--- src/rtl/decode_queue_stage_if.sv ---
// Fetch-to-EX handshake bundle for the decode queue stage: instruction input
// side, registered decode bundle output side and queue occupancy.
interface decode_queue_stage_if #(
    parameter int W     = 32,
    parameter int CNT_W = 3
);
    logic             in_valid;
    logic             in_ready;
    logic [W-1:0]     in_inst;
    logic [W-1:0]     in_pc;

    logic             out_valid;
    logic             out_ready;
    logic [W-1:0]     out_pc;
    logic [1:0]       out_inst_type;
    logic [5:0]       out_op_code;
    logic [5:0]       out_funct;
    logic [4:0]       out_rs;
    logic [4:0]       out_rt;
    logic [4:0]       out_rd;
    logic [4:0]       out_shamt;
    logic [W-1:0]     out_imm;
    logic [25:0]      out_j_addr;
    logic             out_illegal;
    logic [CNT_W-1:0] occupancy;

    // Drives fetch instructions and the EX ready.
    modport master (
        output in_valid, in_inst, in_pc, out_ready,
        input  in_ready, out_valid, out_pc, out_inst_type, out_op_code, out_funct,
               out_rs, out_rt, out_rd, out_shamt, out_imm, out_j_addr, out_illegal,
               occupancy
    );

    // The decode queue stage itself.
    modport slave (
        input  in_valid, in_inst, in_pc, out_ready,
        output in_ready, out_valid, out_pc, out_inst_type, out_op_code, out_funct,
               out_rs, out_rt, out_rd, out_shamt, out_imm, out_j_addr, out_illegal,
               occupancy
    );
endinterface

--- src/rtl/decode_queue_stage.sv ---
// MIPS32 decode stage: a DEPTH-entry instruction FIFO feeding a registered
// decode bundle, with bypass on an empty queue, back-pressure and flush.
module decode_queue_stage #(
    parameter int W     = 32,
    parameter int DEPTH = 4,
    parameter int CNT_W = $clog2(DEPTH) + 1
) (
    input  logic                 clk,
    input  logic                 rst,
    input  logic                 flush,
    decode_queue_stage_if.slave  bus
);
    localparam int PTR_W = $clog2(DEPTH);

    localparam logic [5:0] OP_RTYPE  = 6'b000000;
    localparam logic [5:0] OP_REGIMM = 6'b000001;
    localparam logic [5:0] OP_J      = 6'b000010;
    localparam logic [5:0] OP_JAL    = 6'b000011;
    localparam logic [5:0] OP_BEQ    = 6'b000100;
    localparam logic [5:0] OP_BNE    = 6'b000101;
    localparam logic [5:0] OP_BLEZ   = 6'b000110;
    localparam logic [5:0] OP_BGTZ   = 6'b000111;
    localparam logic [5:0] OP_ADDI   = 6'b001000;
    localparam logic [5:0] OP_ADDIU  = 6'b001001;
    localparam logic [5:0] OP_SLTI   = 6'b001010;
    localparam logic [5:0] OP_SLTIU  = 6'b001011;
    localparam logic [5:0] OP_ANDI   = 6'b001100;
    localparam logic [5:0] OP_ORI    = 6'b001101;
    localparam logic [5:0] OP_XORI   = 6'b001110;
    localparam logic [5:0] OP_LUI    = 6'b001111;
    localparam logic [5:0] OP_LW     = 6'b100011;
    localparam logic [5:0] OP_SW     = 6'b101011;

    typedef enum logic [1:0] {
        TYPE_R = 2'b00,
        TYPE_I = 2'b01,
        TYPE_J = 2'b10
    } inst_type_e;

    typedef struct packed {
        logic [W-1:0] pc;
        logic [W-1:0] inst;
    } entry_t;

    typedef struct packed {
        logic [W-1:0] pc;
        inst_type_e   inst_type;
        logic [5:0]   op_code;
        logic [5:0]   funct;
        logic [4:0]   rs;
        logic [4:0]   rt;
        logic [4:0]   rd;
        logic [4:0]   shamt;
        logic [W-1:0] imm;
        logic [25:0]  j_addr;
        logic         illegal;
    } bundle_t;

    entry_t           mem [DEPTH];
    logic [PTR_W-1:0] wr_ptr;
    logic [PTR_W-1:0] rd_ptr;
    logic [CNT_W-1:0] count;
    logic             fifo_empty;
    logic             accept;
    logic             load;
    logic             pop;
    logic             bypass;
    logic             push;
    entry_t           src;
    bundle_t          dec;
    bundle_t          out_q;
    logic             out_valid_q;

    assign fifo_empty    = (count == '0);
    assign bus.in_ready  = (count < CNT_W'(DEPTH));
    assign bus.occupancy = count;

    // The FIFO head always outranks a new input, which keeps program order;
    // a new input only bypasses the FIFO when it is empty and the output loads.
    assign accept = bus.in_valid && bus.in_ready && !flush;
    assign load   = !out_valid_q || bus.out_ready;
    assign pop    = load && !fifo_empty && !flush;
    assign bypass = load && fifo_empty && accept;
    assign push   = accept && !bypass;
    assign src    = pop ? mem[rd_ptr] : entry_t'{pc: bus.in_pc, inst: bus.in_inst};

    // NOTE: the storage array has no reset; entries are only read once the
    // occupancy count says they were written.
    always_ff @(posedge clk) begin
        if (push) begin
            mem[wr_ptr] <= entry_t'{pc: bus.in_pc, inst: bus.in_inst};
        end
    end

    // NOTE: state uses non-blocking assignments so every register samples
    // pre-edge values regardless of statement order.
    always_ff @(posedge clk or negedge rst) begin
        if (!rst) begin
            wr_ptr <= '0;
            rd_ptr <= '0;
            count  <= '0;
        end else if (flush) begin
            wr_ptr <= '0;
            rd_ptr <= '0;
            count  <= '0;
        end else begin
            if (push) wr_ptr <= wr_ptr + 1'b1;
            if (pop)  rd_ptr <= rd_ptr + 1'b1;
            case ({push, pop})
                2'b10:   count <= count + 1'b1;
                2'b01:   count <= count - 1'b1;
                default: count <= count;
            endcase
        end
    end

    // NOTE: every field gets a default before the case so no latch is inferred.
    always_comb begin
        logic [5:0] op;
        logic       is_r;
        logic       is_j;
        op          = src.inst[31:26];
        is_r        = (op == OP_RTYPE);
        is_j        = (op == OP_J) || (op == OP_JAL);
        dec         = '0;
        dec.pc      = src.pc;
        dec.op_code = op;
        dec.illegal = 1'b0;
        dec.inst_type = is_r ? TYPE_R : (is_j ? TYPE_J : TYPE_I);
        dec.funct   = is_r ? src.inst[5:0]   : 6'd0;
        dec.rd      = is_r ? src.inst[15:11] : 5'd0;
        dec.shamt   = is_r ? src.inst[10:6]  : 5'd0;
        dec.rs      = is_j ? 5'd0 : src.inst[25:21];
        dec.rt      = is_j ? 5'd0 : src.inst[20:16];
        dec.j_addr  = is_j ? src.inst[25:0] : 26'd0;
        case (op)
            OP_ADDI, OP_ADDIU, OP_SLTI, OP_SLTIU, OP_LW, OP_SW,
            OP_BEQ, OP_BNE, OP_BLEZ, OP_BGTZ, OP_REGIMM:
                dec.imm = {{(W-16){src.inst[15]}}, src.inst[15:0]};
            OP_ANDI, OP_ORI, OP_XORI:
                dec.imm = {{(W-16){1'b0}}, src.inst[15:0]};
            OP_LUI:
                dec.imm = W'({src.inst[15:0], 16'h0000});
            OP_RTYPE, OP_J, OP_JAL:
                dec.imm = '0;
            default: begin
                dec.imm     = '0;
                dec.illegal = 1'b1;
            end
        endcase
    end

    always_ff @(posedge clk or negedge rst) begin
        if (!rst) begin
            out_valid_q <= 1'b0;
            out_q       <= '0;
        end else if (flush) begin
            out_valid_q <= 1'b0;
        end else if (load) begin
            out_valid_q <= pop || bypass;
            if (pop || bypass) out_q <= dec;
        end
    end

    assign bus.out_valid     = out_valid_q;
    assign bus.out_pc        = out_q.pc;
    assign bus.out_inst_type = out_q.inst_type;
    assign bus.out_op_code   = out_q.op_code;
    assign bus.out_funct     = out_q.funct;
    assign bus.out_rs        = out_q.rs;
    assign bus.out_rt        = out_q.rt;
    assign bus.out_rd        = out_q.rd;
    assign bus.out_shamt     = out_q.shamt;
    assign bus.out_imm       = out_q.imm;
    assign bus.out_j_addr    = out_q.j_addr;
    assign bus.out_illegal   = out_q.illegal;
endmodule

--- src/flat_wrapper.sv ---
// flat-port wrapper written by rule: the top's interface ports become plain ports
module decode_queue_stage_flat 
#(
    parameter int W     = 32,
    parameter int DEPTH = 4,
    parameter int CNT_W = $clog2(DEPTH) + 1
)
  (clk, rst, flush, bus_in_valid, bus_in_inst, bus_in_pc, bus_out_ready, bus_in_ready, bus_out_valid, bus_out_pc, bus_out_inst_type, bus_out_op_code, bus_out_funct, bus_out_rs, bus_out_rt, bus_out_rd, bus_out_shamt, bus_out_imm, bus_out_j_addr, bus_out_illegal, bus_occupancy);
  decode_queue_stage_if #(.W(W), .CNT_W(CNT_W)) bus_i ();
  input  logic clk;
  input  logic rst;
  input  logic flush;
  input wire logic [$bits(bus_i.in_valid)-1:0] bus_in_valid;
  input wire logic [$bits(bus_i.in_inst)-1:0] bus_in_inst;
  input wire logic [$bits(bus_i.in_pc)-1:0] bus_in_pc;
  input wire logic [$bits(bus_i.out_ready)-1:0] bus_out_ready;
  output wire logic [$bits(bus_i.in_ready)-1:0] bus_in_ready;
  output wire logic [$bits(bus_i.out_valid)-1:0] bus_out_valid;
  output wire logic [$bits(bus_i.out_pc)-1:0] bus_out_pc;
  output wire logic [$bits(bus_i.out_inst_type)-1:0] bus_out_inst_type;
  output wire logic [$bits(bus_i.out_op_code)-1:0] bus_out_op_code;
  output wire logic [$bits(bus_i.out_funct)-1:0] bus_out_funct;
  output wire logic [$bits(bus_i.out_rs)-1:0] bus_out_rs;
  output wire logic [$bits(bus_i.out_rt)-1:0] bus_out_rt;
  output wire logic [$bits(bus_i.out_rd)-1:0] bus_out_rd;
  output wire logic [$bits(bus_i.out_shamt)-1:0] bus_out_shamt;
  output wire logic [$bits(bus_i.out_imm)-1:0] bus_out_imm;
  output wire logic [$bits(bus_i.out_j_addr)-1:0] bus_out_j_addr;
  output wire logic [$bits(bus_i.out_illegal)-1:0] bus_out_illegal;
  output wire logic [$bits(bus_i.occupancy)-1:0] bus_occupancy;
  assign bus_i.in_valid = bus_in_valid;
  assign bus_i.in_inst = bus_in_inst;
  assign bus_i.in_pc = bus_in_pc;
  assign bus_i.out_ready = bus_out_ready;
  assign bus_in_ready = bus_i.in_ready;
  assign bus_out_valid = bus_i.out_valid;
  assign bus_out_pc = bus_i.out_pc;
  assign bus_out_inst_type = bus_i.out_inst_type;
  assign bus_out_op_code = bus_i.out_op_code;
  assign bus_out_funct = bus_i.out_funct;
  assign bus_out_rs = bus_i.out_rs;
  assign bus_out_rt = bus_i.out_rt;
  assign bus_out_rd = bus_i.out_rd;
  assign bus_out_shamt = bus_i.out_shamt;
  assign bus_out_imm = bus_i.out_imm;
  assign bus_out_j_addr = bus_i.out_j_addr;
  assign bus_out_illegal = bus_i.out_illegal;
  assign bus_occupancy = bus_i.occupancy;
  decode_queue_stage #(.W(W), .DEPTH(DEPTH), .CNT_W(CNT_W)) u_core (.clk(clk), .rst(rst), .flush(flush), .bus(bus_i));
endmodule
--- config.mk ---
export PLATFORM = ihp-sg13g2
export DESIGN_NAME = decode_queue_stage_flat
export DESIGN_NICKNAME = d
export VERILOG_FILES = /design/src/rtl/decode_queue_stage_if.sv /design/src/rtl/decode_queue_stage.sv /design/src/flat_wrapper.sv
export SDC_FILE = /design/constraint.sdc
export NUM_CORES = 1
export LEC_CHECK = 0
export BUFFER_PORTS_ARGS = -buffer_cell sg13g2_buf_1
export CORE_MARGIN = 24
export CORE_UTILIZATION = 40
export DETAILED_ROUTE_END_ITERATION = 8
export GPL_TIMING_DRIVEN = 0
export SLEW_MARGIN = 30
export SYNTH_ARGS = -nofsm -noshare
export SYNTH_HDL_FRONTEND = slang
export SYNTH_SLANG_ARGS = --single-unit
--- constraint.sdc ---
create_clock -name clk -period 1.55 [get_ports clk]
set_input_delay 0.155 -clock clk [delete_from_list [all_inputs] [get_ports clk]]
set_output_delay 0.155 -clock clk [all_outputs]
set_load 0.1 [all_outputs]
After elaboration in Yosys (flattened, before gate mapping)
Memory sizes are Yosys's and may differ from the RTL's.
Index checks and enable logic that the tools add are counted.
{"block": "classes", "add_sub_neg": 4, "n_lt_le_gt_ge": 1, "eq_ne": 19, "mux": 21, "bitwise": 1, "reduce_logical": 24}
{"cell": "$pmux W32 S3", "n": 1}
{"cell": "$mux W64", "n": 1}
{"cell": "$eq A6 B4 Y1 const B", "n": 8}
{"cell": "$mux W26", "n": 1}
{"cell": "$eq A6 B3 Y1 const B", "n": 4}
{"cell": "$mux W5", "n": 4}
{"cell": "$reduce_or A18 Y1", "n": 1}
{"cell": "$eq A6 B2 Y1 const B", "n": 2}
{"cell": "$eq A6 B6 Y1 const B", "n": 2}
{"cell": "$mux W2", "n": 6}
{"cell": "$reduce_or A11 Y1", "n": 1}
{"cell": "$logic_and A1 B1 Y1", "n": 7}
{"cell": "$eq A6 B1 Y1 const B", "n": 1}
{"cell": "$logic_not A6 Y1", "n": 1}
{"cell": "$mux W6", "n": 1}
{"cell": "$pmux W3 S2", "n": 1}
{"cell": "$reduce_bool A2 Y1", "n": 3}
{"cell": "$mux W1", "n": 5}
{"cell": "$add A2 B1 Y2 const B", "n": 2}
{"cell": "$logic_not A1 Y1", "n": 4}
{"cell": "$add A3 B1 Y3 const B", "n": 1}
{"cell": "$logic_not A3 Y1", "n": 1}
{"cell": "$logic_or A1 B1 Y1", "n": 3}
{"cell": "$lt A3 B3 Y1 const B", "n": 1}
{"cell": "8 further kinds", "n": 8}
{"block": "totals", "register_bits": 133, "ramBits": 256, "in_bits": 69, "memories": 1}
{"name": "u_core.mem", "words": 4, "word_bits": 64, "read_ports": 1, "rd_ports_with_merged_regs": 0, "write_ports": 1, "line_no": "decode_queue_stage.sv:59", "source": "entry_t mem [DEPTH];"}

Logic depth before layout (Yosys ltp)
Gate-level depths: netlist of run 1.
{"block": "logic_depth", "depth_word": 9, "depth_mapped": 12, "ltp_nobuf": 7}

Worst setup path before layout of run 1
OpenSTA, ideal clock, no wires.
{"block": "synth_path", "kind": "reg-to-reg", "from": "reg u_core.count[2] (netlist: u_core.bus.occupancy[2])", "to": "mem u_core.mem[3][39] (netlist name)", "setup_time_ns": 0.118, "arrival_time_ns": 1.953, "required_time_ns": 1.432, "slack_ns": -0.521, "path_stages_with_launch": 11, "period_less_slack_ns": 2.071, "cell_sequence": "dfrbpq_1 -> buf_8 -> inv_1 -> nand2_1 -> or2_1 -> buf_2 -> or4_1 -> buf_2 -> buf_4 -> buf_2 -> mux2_1"}
{"block": "synth_via", "elab_chain_len": 8, "word_cells_on_any_way": 10}
{"element": "from (decl)", "line_no": "decode_queue_stage.sv:62", "source": "logic [CNT_W-1:0] count;"}
{"element": "from (signal assigned)", "line_no": "decode_queue_stage.sv:110", "source": "2'b10: count <= count + 1'b1;"}
{"element": "from (signal assigned)", "line_no": "decode_queue_stage.sv:111", "source": "2'b01: count <= count - 1'b1;"}
{"element": "from (signal assigned)", "line_no": "decode_queue_stage.sv:112", "source": "default: count <= count;"}
{"element": "$lt A3 B3 Y1 *", "line_no": "decode_queue_stage.sv:75", "source": "assign bus.in_ready = (count < CNT_W'(DEPTH));"}
{"element": "named net bus_in_ready", "line_no": "flat_wrapper.sv:17", "source": "output wire logic [$bits(bus_i.in_ready)-1:0] bus_in_ready;"}
{"element": "$logic_and A1 B1 Y1 * (2 in series)", "line_no": "decode_queue_stage.sv:80", "source": "assign accept = bus.in_valid && bus.in_ready && !flush;"}
{"element": "$logic_and A1 B1 Y1", "line_no": "decode_queue_stage.sv:83", "source": "assign bypass = load && fifo_empty && accept;"}
{"element": "$logic_not A1 Y1", "line_no": "decode_queue_stage.sv:84", "source": "assign push = accept && !bypass;"}
{"element": "$logic_and A1 B1 Y1 *", "line_no": "decode_queue_stage.sv:84"}
{"element": "$mux W1 *", "line_no": "decode_queue_stage.sv:90", "source": "if (push) begin"}
{"element": "$mux W1 (not written as such) *", "line_no": "decode_queue_stage.sv:91", "source": "mem[wr_ptr] <= entry_t'{pc: bus.in_pc, inst: bus.in_inst};"}
{"element": "to (decl)", "line_no": "decode_queue_stage.sv:59"}
The timed path passes the listed nets; every way through them passes the cells marked *.

Worst setup path in the final report of run 1
{"block": "layout_path", "from": "reg u_core.count[0] (netlist: u_core.bus.occupancy[0])", "to": "reg u_core.out_q, in the netlist u_core.bus.out_op_code[4]"}
{"block": "layout_via", "elab_chain_len": 6, "word_cells_on_any_way": 12}
{"element": "$lt A3 B3 Y1 / $logic_not A3 Y1 (equally long branches)", "line_no": "decode_queue_stage.sv:75, decode_queue_stage.sv:74"}
{"element": "$logic_and A1 B1 Y1 / $logic_not A1 Y1 (equally long branches)", "line_no": "decode_queue_stage.sv:80, decode_queue_stage.sv:82"}
{"element": "$logic_and A1 B1 Y1 (on tied branches)", "line_no": "decode_queue_stage.sv:80, decode_queue_stage.sv:82"}
{"element": "$logic_and A1 B1 Y1 (on tied branches)", "line_no": "decode_queue_stage.sv:83, decode_queue_stage.sv:82"}
{"element": "$logic_or A1 B1 Y1", "line_no": "decode_queue_stage.sv:161", "source": "if (pop || bypass) out_q <= dec;"}
{"element": "$reduce_and A3 Y1 (no source line)"}
{"element": "to (signal assigned)", "line_no": "decode_queue_stage.sv:156", "source": "out_q <= '0;"}
{"element": "to (signal assigned)", "line_no": "decode_queue_stage.sv:161"}
{"element": "to (decl)", "line_no": "decode_queue_stage.sv:71", "source": "bundle_t out_q;"}
Several ways; a longest one is shown, not always the timed one.
A chain may end at the register's enable or synchronous reset.

==> key figures, run 1 <==
Outcome
  • Outcome: complete, but fails checks
  • Failing checks: setup timing

Synthesis
  • Yosys top cell by area: dfrbpq_1
  • Synth top area cells: dfrbpq_1 (61%), mux2_1 (15%), mux4_1 (7.8%)
  • Synth Register Bits: 389
  • Main synth FF type: dfrbpq_1
  • Most frequent cell after synthesis: dfrbpq_1
  • Yosys top cell area share: 61.0%
  • Synth top cells by count: dfrbpq_1 (389), mux2_1 (258), o21ai_1 (95)
  • Post-Syn Instances: 1251
  • Sequential share of the synthesized area: 61.0%
  • Synth Cell Area: 31200 um2
  • Distinct cells, synth: 33
  • Mean Syn Cell Area: 25.0 um2
  • Yosys Warn Count: 1

Detailed routing
  • DR vias/cell: 6.08
  • Vias: 11900
  • DR WL/cell: 38.9 um
  • DR iter-0 viols: 502
  • Antenna-violating nets left: 0
  • DR WL Metal4: 2130 um
  • TritonRoute pass-1 iters: 4
  • Residual DRC count: 0
  • Total wire length: 76200 um
  • Metal2 wire length: 40900 um
  • Metal3 WL: 33200 um

Timing
  • Final Cycle Share: 113%
  • Post-Route Setup TNS: -9.22 ns
  • Max_slew headroom: 80.3%
  • Unrepaired setup endpoints after global routing: true
  • Final setup fails: 179
  • Final setup margin: -0.201 ns
  • Min Tclk post-route: 1.75 ns
  • Least-Margin Pin Slew: 0.495 ns
  • Clk_skew: 0.00594 ns
  • Peak Freq: 0.571 GHz
  • Pins over their slew limit: 0
  • Endpoints failing hold: 0
  • Max-fanout violation count: 0

Critical path
  • Critical Path Max Stage Delay: 0.19 ns
  • Critical path launch point type: flip-flop
  • Crit path cell chain: nor3_2 -> buf_2 -> nor3_2 -> buf_8 -> buf_8 -> mux2_2 -> buf_1 -> buf_1 -> buf_1 -> buf_1 -> buf_1 -> buf_1 -> buf_1 -> buf_1 -> buf_1 -> buf_1 -> buf_1 -> mux2_1
  • Critical path data arrival time: 1.92 ns
  • Slowest cell on crit path: dfrbpq_2
  • Setup CP Type: reg -> reg
  • Crit path capture type: flip-flop
  • Critical Path Start: u_core.bus.occupancy[0]
  • Worst-path fanout max: 5
  • CP Data Required Time: 1.72 ns
  • Cell mode on critical path: buf_1
  • Reg-to-Reg Start: u_core.bus.occupancy[0]

GRT
  • GR Metal3 Demand/Resource: 14.4%
  • Metal4 Use GR: 0.639%
  • Initial antenna violation count: 0
  • Largest net degree at the start of global routing: 9
  • Grt ovf: 0
  • Vias in the first global route: 12800
  • GR Util All Layers: 8.92%
  • Most used routing layer: Metal2
  • First-pass GRT wire length: 107000 um
  • Metal2 Use GR: 21.3%

CTS
  • Clock Path Buffers: 3
  • Num Clock Sinks: 389
  • Num CTS Buffers: 58
  • CTS tree: done
  • CTS H-Tree Depth: 3
  • Root buf cell: buf_16
  • Hold_buf cts: 0
  • Clock Latency Late Sink: 0.29 ns
  • Clk slew on worst S/H paths: 0.03 ns

Pwr
  • Clk pwr share: 30.1%
  • Peak supply drop: 9.91 mV
  • Seq pwr share: 53.3%
  • Proportion of power drawn by combinational gates: 16.5%
  • PwrDens: 695 nW/um2
  • LEAKAGE: 2520 nW
  • Net load switching power: 0.00662 W
  • Net Sw Frac: 21.6%
  • P_int: 0.0240 W

Placed design
  • Gp weighted congestion: 0.542
  • HPWL Detailed: 56000 um
  • PortBufs: 178
  • Post-DP Area: 35200 um2

Finish
  • Final Core Density: 57.2%
  • Share of cells above drive strength 1: 17.5%
  • Nets: 2024
  • Antenna cells: 0
  • Fillers: 3696
  • Area growth syn-to-layout: 41.1%
  • Final Cell Area: 44100 um2

Floorplan
  • I/O pins: 199
  • Starting Density: 40.5%
  • Rows: 73
  • Chip Width: 327 um
  • TAP cells: 0
  • Die area: 107000 um2
  • Die H: 327 um
  • Core area: 77100 um2

Job
  • Maxcap violations: 0

Min path
  • Min-delay src: bus_in_inst[26]
  • Worst hold path class: in -> reg
[per-stage QoR]
| stage | instances | hold WS, ns | power (W) | worst slack [ns] |
|---|---|---|---|---|
| after global routing | 1961 | 0.0694 | 0.0314 | -0.310 |
| after detailed placement | 1789 | 0.274 | 0.0209 | -1.18 |
| final | 1961 | 0.104 | 0.0306 | -0.201 |
| after global placement | 1684 | 0.272 | 0.0208 | -2.35 |
| after floorplan | 1506 | 0.252 | 0.0198 | -0.0541 |
| after CTS | 1923 | 0.0562 | 0.0304 | -0.160 |
[cells by family (layout without fill, tap and decap cells)]
family                 count (synthesis)  after routing  share of synthesized area [%]
flip-flops                           389            389                           61.0
multiplexers                         329            329                           23.2
AO/OA/AOI/OAI                        213            213                           6.92
buffers and inverters                159            614                           4.44
AND/OR/NAND/NOR                      155            155                           4.11
XOR/XNOR                               5              5                          0.232
other                                  1            256                         0.0232
[worst max-delay path, delay by kind of cell, from the launching register on]
family / cells / cell delay, ns
DFF: 1 / 0.19
muxes: 2 / 0.29
and+or+nand+nor: 2 / 0.15
buffers and inverters: 14 / 1.01
[timing repair]
| action | 4_1_cts | 5_1_grt |
|---|---|---|
| setup buffers | 79 | 58 |
| endpoints found under the setup margin | 378 | 361 |
| resized for setup | 406 | 154 |
| pin swaps | 54 | 43 |
[power by group through the flow]
stage | combinational [W] | sequential (W) | clock [W]
global placement | 0.00435 | 0.0164 | 0
global route | 0.00533 | 0.0164 | 0.00964
finish | 0.00506 | 0.0163 | 0.00923
CTS | 0.00483 | 0.0163 | 0.00926
floorplan | 0.00198 | 0.0178 | 0
detailed placement | 0.00449 | 0.0164 | 0
[cells in the final DEF (no fill, tap or decap), drive strengths merged]
| cell | netlist | layout |
|---|---|---|
| buf | 114 | 569 |
| or3 | 1 | 1 |
| nor3 | 4 | 4 |
| nor2 | 19 | 19 |
| mux4 | 64 | 64 |
| or2 | 3 | 3 |
| xnor2 | 4 | 4 |
| xor2 | 1 | 1 |
| mux2 | 265 | 265 |
| and2 | 37 | 37 |
| and3 | 1 | 1 |
| a22oi | 61 | 61 |
| a21oi | 24 | 24 |
| tiehi | 1 | 256 |
| dfrbpq | 389 | 389 |
| a21o | 33 | 33 |
| nor2b | 2 | 2 |
| or4 | 1 | 1 |
| nand3 | 3 | 3 |
| nor4 | 4 | 4 |
| o21ai | 95 | 95 |
| nand2b | 2 | 2 |
| nand2 | 78 | 78 |
| inv | 45 | 45 |
[sequential cells by signal, indices dropped and copies added, names as in the netlist, 3 cells and up]
| register | flops |
|---|---|
| u_core.bus.out_rs | 5 |
| u_core.bus.out_rd | 5 |
| u_core.bus.occupancy | 3 |
| u_core.bus.out_funct | 6 |
| u_core.bus.out_j_addr | 26 |
| u_core.bus.out_pc | 32 |
| u_core.bus.out_shamt | 5 |
| u_core.bus.out_imm | 32 |
| u_core.bus.out_op_code | 6 |
| u_core.bus.out_rt | 5 |
| u_core.mem | 256 |
[metal layers]
metal,part of all wire (%),up-vias
Metal5,0.018,-
Metal2,54,5666
Metal1,-,6048
Metal3,44,211
Metal4,2.8,2
[final cells by class]
type	count	area (um2)	area share, %
Tie cell	256	1860	4.22
Inverter	45	252	0.572
Clock buffer	66	2970	6.74
Timing Repair Buffer	405	6720	15.3
Buffer	98	2240	5.09
Multi-Input combinational cell	702	11000	24.9
Sequential cell	389	19100	43.3
[worst paths after layout]
kind                                             endpoint  slack, ns  cells after the start
max in group asynchronous          u_core.bus.out_imm[10]       0.25                      6
worst max-delay path            u_core.bus.out_op_code[4]      -0.20                     18
worst max register to register  u_core.bus.out_op_code[4]      -0.20                     18
worst min register to register       u_core.bus.out_rs[1]       0.28                      2
worst min-delay path                    u_core.mem[1][26]       0.10                      2
min in group asynchronous            u_core.bus.out_rt[3]       0.44                      3
Power figures use the tool's default switching activity.
==> run 2: changes to the inputs <==
--- a/config.mk
+++ b/config.mk
@@ -7,8 +7,9 @@
 export LEC_CHECK = 0
 export BUFFER_PORTS_ARGS = -buffer_cell sg13g2_buf_1
 export CORE_MARGIN = 24
-export CORE_UTILIZATION = 40
+export CORE_UTILIZATION = 39
 export DETAILED_ROUTE_END_ITERATION = 8
+export GPL_ROUTABILITY_DRIVEN = 0
 export GPL_TIMING_DRIVEN = 0
 export SLEW_MARGIN = 30
 export SYNTH_ARGS = -nofsm -noshare
==> constraint.sdc (replaced) <==
create_clock -name clk -period 1.9 [get_ports clk]
set_input_delay 0.19 -clock clk [delete_from_list [all_inputs] [get_ports clk]]
set_output_delay 0.19 -clock clk [all_outputs]
set_load 0.1 [all_outputs]
==> key figures, run 2 (synthesis results as in run 1) <==
Finish
  • Final Cell Area: 38800 um2
  • Largest register by flop count: u_core.mem
  • Share of cells above drive strength 1: 12.4%
  • Most common cell after layout, fill and taps aside: dfrbpq_1
  • Commonest non-fill, non-tap cells in the layout: dfrbpq_1 (386), buf_1 (268), mux2_1 (258), tiehi (256), o21ai_1 (95)
  • Fillers: 4258
  • Area growth syn-to-layout: 24.1%
  • Antenna cells: 0
  • Nets: 1932
  • Max reg flops: 256

Timing
  • Pins over their slew limit: 0
  • Min Tclk post-route: 1.81 ns
  • Final Cycle Share: 95.3%
  • Final setup margin: 0.0895 ns
  • Least-Margin Pin Slew: 0.488 ns
  • Peak Freq: 0.552 GHz
  • Clk_skew: 0.00594 ns
  • Max_slew headroom: 80.5%
  • Max-fanout violation count: 0
  • Endpoints failing hold: 0
  • Final setup fails: 0

Critical path
  • Slowest cell on crit path: dfrbpq_1
  • Cell mode on critical path: buf_8
  • Crit path capture type: flip-flop
  • Critical path data arrival time: 1.98 ns
  • Setup CP Type: reg -> reg
  • Worst-path fanout max: 8
  • Critical path launch point type: flip-flop
  • Crit path cell chain: buf_8 -> nor3_2 -> buf_2 -> nor3_2 -> buf_8 -> buf_8 -> buf_8 -> mux2_1 -> a22oi_1 -> a22oi_1 -> o21ai_1 -> buf_8 -> buf_16 -> buf_8 -> a21o_1
  • Critical Path Max Stage Delay: 0.19 ns
  • CP Data Required Time: 2.07 ns
  • Reg2Reg Setup Slack: 0.09 ns

GRT
  • GR Util All Layers: 8.40%
  • First-pass GRT wire length: 102000 um
  • Grt ovf: 0
  • Vias in the first global route: 12500
  • Largest net degree at the start of global routing: 9
  • Initial antenna violation count: 0

Pwr
  • PwrDens: 633 nW/um2
  • LEAKAGE: 2800 nW
  • Peak supply drop: 10.4 mV
  • Overall Power: 0.0245 W

Outcome
  • Outcome: finished clean

Detailed routing
  • DR vias/cell: 6.14
  • Total wire length: 70900 um
  • DR WL/cell: 37.9 um
  • Antenna-violating nets left: 0
  • Vias: 11500
  • Metal3 WL: 31900 um
  • DR WL Metal4: 918 um
  • Metal2 wire length: 38000 um
  • Residual DRC count: 0
  • DR iter-0 viols: 498
  • TritonRoute pass-1 iters: 4

CTS
  • Clk slew on worst S/H paths: 0.03 ns
  • CTS tree: done
  • Clock Latency Late Sink: 0.28 ns
  • Num Clock Sinks: 389
  • Clock Path Buffers: 3
  • Hold_buf cts: 0
  • Root buf cell: buf_16
  • Num CTS Buffers: 58
  • CTS H-Tree Depth: 3

Placed design
  • Post-DP Area: 35100 um2
  • Worst slack at placement: -0.742 ns
  • PortBufs: 178
  • HPWL Detailed: 55300 um

Floorplan
  • Die area: 110000 um2
  • TAP cells: 0
  • Core area: 79100 um2
  • Starting Density: 39.5%
  • Chip Width: 331 um
  • I/O pins: 199
  • Die H: 331 um
  • Rows: 74

Job
  • Maxcap violations: 0

Min path
  • Worst hold path class: in -> reg
## run 2: changes by cell type in the layout (fill, tap and decap cells not counted), moves of 5 or more
cell	before	now
buf_1	285	268
buf_8	58	19
nand2_1	60	77
nand2_2	18	1
a21oi_1	18	23
buf_16	175	66
buf_4	19	52
a21oi_2	6	1
buf_2	32	72
## run 2: power breakdown
part / total, W / switching [W] / internal [W]
registers: 0.0133 / 0.000445 / 0.0129
logic: 0.00371 / 0.00231 / 0.00140
clock network: 0.00752 / 0.00251 / 0.00500
## run 2: path summary, 6_finish.rpt
check / startpoint / endpoint / cells after the start
min in group asynchronous: rst / u_core.bus.out_j_addr[25] / 3
hold / removal: bus_in_inst[30] / u_core.mem[3][30] / 2
max in group asynchronous: rst / u_core.bus.out_imm[1] / 6
setup / recovery: u_core.bus.occupancy[2] / u_core.bus.out_imm[12] / 15
setup reg to reg: u_core.bus.occupancy[2] / u_core.bus.out_imm[12] / 15
hold reg to reg: u_core.bus.out_shamt[2] / u_core.bus.out_shamt[2] / 2
## run 2: repair_timing
item                                   4_1_cts  5_1_grt
pin swaps                                    8        6
setup buffers                                7        8
endpoints found under the hold margin        0        0
resized for setup                          108       40
setup endpoints to repair                  347      287
## run 2: layout make-up
class                      count  area (um2)  area share [%]
buffer                       113        1150            2.97
tie                          256        1860            4.79
multi-input combinational    702       10800            27.9
timing repair buffer         298        2670            6.89
clock buffer                  66        2970            7.67
sequential                   389       19100            49.2
inverter                      45         247           0.637
## run 2: layer usage
metal	vias up	GRT usage [%]	share of wire [%]
Metal5	-	0	0.040
Metal4	2	0.0822	1.3
Metal3	136	13.6	45
Metal2	5493	20.6	54
Metal1	5848	-	-
## run 2: per-stage QoR
stage / TNS (ns) / cells / hold WS, ns / util [%]
floorplan: 0 / 1506 / 0.262 / -
finish: 0 / 1869 / 0.145 / 49.0
CTS: -0.00538 / 1862 / 0.0931 / 48.7
global route: -0.00336 / 1869 / 0.107 / 49.0
detailed placement: -125.89 / 1789 / 0.275 / 44.4
global placement: -260.31 / 1684 / 0.270 / 43.5
## run 2: critical path, delay by kind of cell (launching register included)
kind            cells  cell delay, ns
buf+inv             8            0.71
compound gates      4            0.47
flops               1            0.19
simple gates        2            0.16
mux                 1            0.16
==> run 3: changes to the inputs <==
--- a/config.mk
+++ b/config.mk
@@ -6,11 +6,12 @@
 export NUM_CORES = 1
 export LEC_CHECK = 0
 export BUFFER_PORTS_ARGS = -buffer_cell sg13g2_buf_1
-export CORE_MARGIN = 24
+export CORE_MARGIN = 20
 export CORE_UTILIZATION = 39
 export DETAILED_ROUTE_END_ITERATION = 8
 export GPL_ROUTABILITY_DRIVEN = 0
 export GPL_TIMING_DRIVEN = 0
+export PLACE_DENSITY_LB_ADDON = 0.3
 export SLEW_MARGIN = 30
 export SYNTH_ARGS = -nofsm -noshare
 export SYNTH_HDL_FRONTEND = slang
==> constraint.sdc (replaced) <==
create_clock -name clk -period 1.9 [get_ports clk]
set_input_delay 0.095 -clock clk [delete_from_list [all_inputs] [get_ports clk]]
set_output_delay 0.095 -clock clk [all_outputs]
set_load 0.1 [all_outputs]
==> key figures, run 3 (synthesis results as in run 1) <==
Timing
  • Peak Freq: 0.554 GHz
  • Least-Margin Pin Slew: 0.489 ns
  • Final setup margin: 0.0942 ns
  • Final setup fails: 0
  • Min Tclk post-route: 1.81 ns
  • Final Cycle Share: 95.0%
  • Clk_skew: 0.00659 ns
  • Max_slew headroom: 80.5%
  • Endpoints failing hold: 0
  • Pins over their slew limit: 0
  • Max-fanout violation count: 0

Critical path
  • Worst-path fanout max: 8
  • CP Data Required Time: 2.07 ns
  • Crit path capture type: flip-flop
  • Setup CP Type: reg -> reg
  • Worst Reg-to-Reg Cells: 14
  • Critical path launch point type: flip-flop
  • Critical path data arrival time: 1.97 ns

Outcome
  • Outcome: finished clean

Finish
  • Antenna cells: 0
  • Share of cells above drive strength 1: 12.4%
  • Max reg flops: 256
  • Multi-input logic area: 10800 um2
  • Nets: 1940
  • Sequential cell area: 19100 um2
  • Commonest non-fill, non-tap cells in the layout: dfrbpq_1 (385), buf_1 (276), mux2_1 (258), tiehi (256), o21ai_1 (95)
  • Fillers: 4287
  • Area growth syn-to-layout: 24.5%
  • Most common cell after layout, fill and taps aside: dfrbpq_1
  • Largest register by flop count: u_core.mem
  • Final Cell Area: 38900 um2

Pwr
  • LEAKAGE: 2790 nW
  • Peak supply drop: 6.97 mV
  • PwrDens: 630 nW/um2

Detailed routing
  • TritonRoute pass-1 iters: 4
  • Residual DRC count: 0
  • Antenna-violating nets left: 0
  • DR iter-0 viols: 556
  • DR WL/cell: 37.1 um
  • Total wire length: 69700 um
  • DR vias/cell: 6.07
  • Vias: 11400

GRT
  • First-pass GRT wire length: 102000 um
  • Initial antenna violation count: 0
  • Largest net degree at the start of global routing: 9
  • Grt ovf: 0
  • Vias in the first global route: 12500
  • GR Util All Layers: 8.69%

Floorplan
  • Rows: 74
  • I/O pins: 199
  • Core area: 79100 um2
  • Die area: 104000 um2
  • Chip Width: 323 um
  • Die H: 323 um
  • Starting Density: 39.5%
  • TAP cells: 0

CTS
  • Clock Latency Late Sink: 0.28 ns
  • Clock Path Buffers: 3
  • Num CTS Buffers: 58
  • CTS tree: done
  • Root buf cell: buf_16
  • Num Clock Sinks: 389
  • CTS H-Tree Depth: 3
  • Clk slew on worst S/H paths: 0.03 ns

Placed design
  • HPWL Detailed: 54400 um
  • Post-DP Area: 35200 um2
  • PortBufs: 178
  • Worst slack at placement: -0.753 ns

Min path
  • Hold depth: 2
  • Worst hold path class: in -> reg

Job
  • Maxcap violations: 0
run 3: final cells by class:
type,count,area share (%)
Sequential cell,389,49.0
Clock buffer,66,7.65
Inverter,45,0.635
Tie cell,256,4.78
Timing Repair Buffer,307,7.09
Multi-Input combinational cell,702,27.8
Buffer,112,3.00
run 3: power by group:
group | switching (W) | total, W | internal, W
clock | 0.00248 | 0.00749 | 0.00500
combinational | 0.00230 | 0.00370 | 0.00141
sequential | 0.000437 | 0.0133 | 0.0129
run 3: what timing repair did:
item	4_1_cts	5_1_grt
endpoints found under the setup margin	364	275
setup buffers	5	16
gates resized for setup	121	37
pin swaps	7	8
endpoints found under the hold margin	1	0
hold buffers	1	0
run 3: metal layers:
metal,wire (um),part of all wire [%],track usage (%),vias to the layer above
Metal5,14,0.020,0,-
Metal4,1160,1.7,0.0903,2
Metal3,31100,45,14.1,156
Metal2,37300,54,21.3,5376
Metal1,-,-,-,5861
run 3: path summary, 6_finish.rpt:
| kind | end | startpoint | slack (ns) |
|---|---|---|---|
| hold / removal | u_core.mem[2][26] | bus_in_inst[26] | 0.05 |
| max in group asynchronous | u_core.bus.out_imm[1] | rst | 0.40 |
| min in group asynchronous | u_core.bus.out_rd[2] | rst | 0.39 |
| setup reg to reg | u_core.bus.out_imm[12] | u_core.bus.occupancy[0] | 0.09 |
| setup / recovery | u_core.bus.out_imm[12] | u_core.bus.occupancy[0] | 0.09 |
| hold reg to reg | u_core.bus.out_j_addr[6] | u_core.bus.out_j_addr[6] | 0.28 |
run 3: worst max-delay path, cell delays in order (launching register included):
cell      delay [ns]
dfrbpq_2        0.19
buf_8           0.08
nor3_2          0.04
buf_2           0.08
nor3_2          0.12
buf_8           0.11
buf_1           0.07
mux2_2          0.18
nor4_2          0.17
a22oi_1         0.14
o21ai_1         0.11
buf_8           0.13
buf_16          0.07
buf_8           0.08
a21o_1          0.11
run 3: stage by stage:
stage | TNS (ns) | std cells | total power, W | util (%) | hold WS, ns
after global placement | -241.67 | 1684 | 0.0169 | 43.5 | 0.270
final | 0 | 1877 | 0.0245 | 49.2 | 0.0527
after CTS | -0.0000731 | 1863 | 0.0245 | 48.8 | 0.00362
after floorplan | 0 | 1506 | 0.0162 | - | 0.192
after detailed placement | -138.25 | 1791 | 0.0170 | 44.4 | 0.275
after global routing | -0.0479 | 1877 | 0.0251 | 49.2 | 0.0100
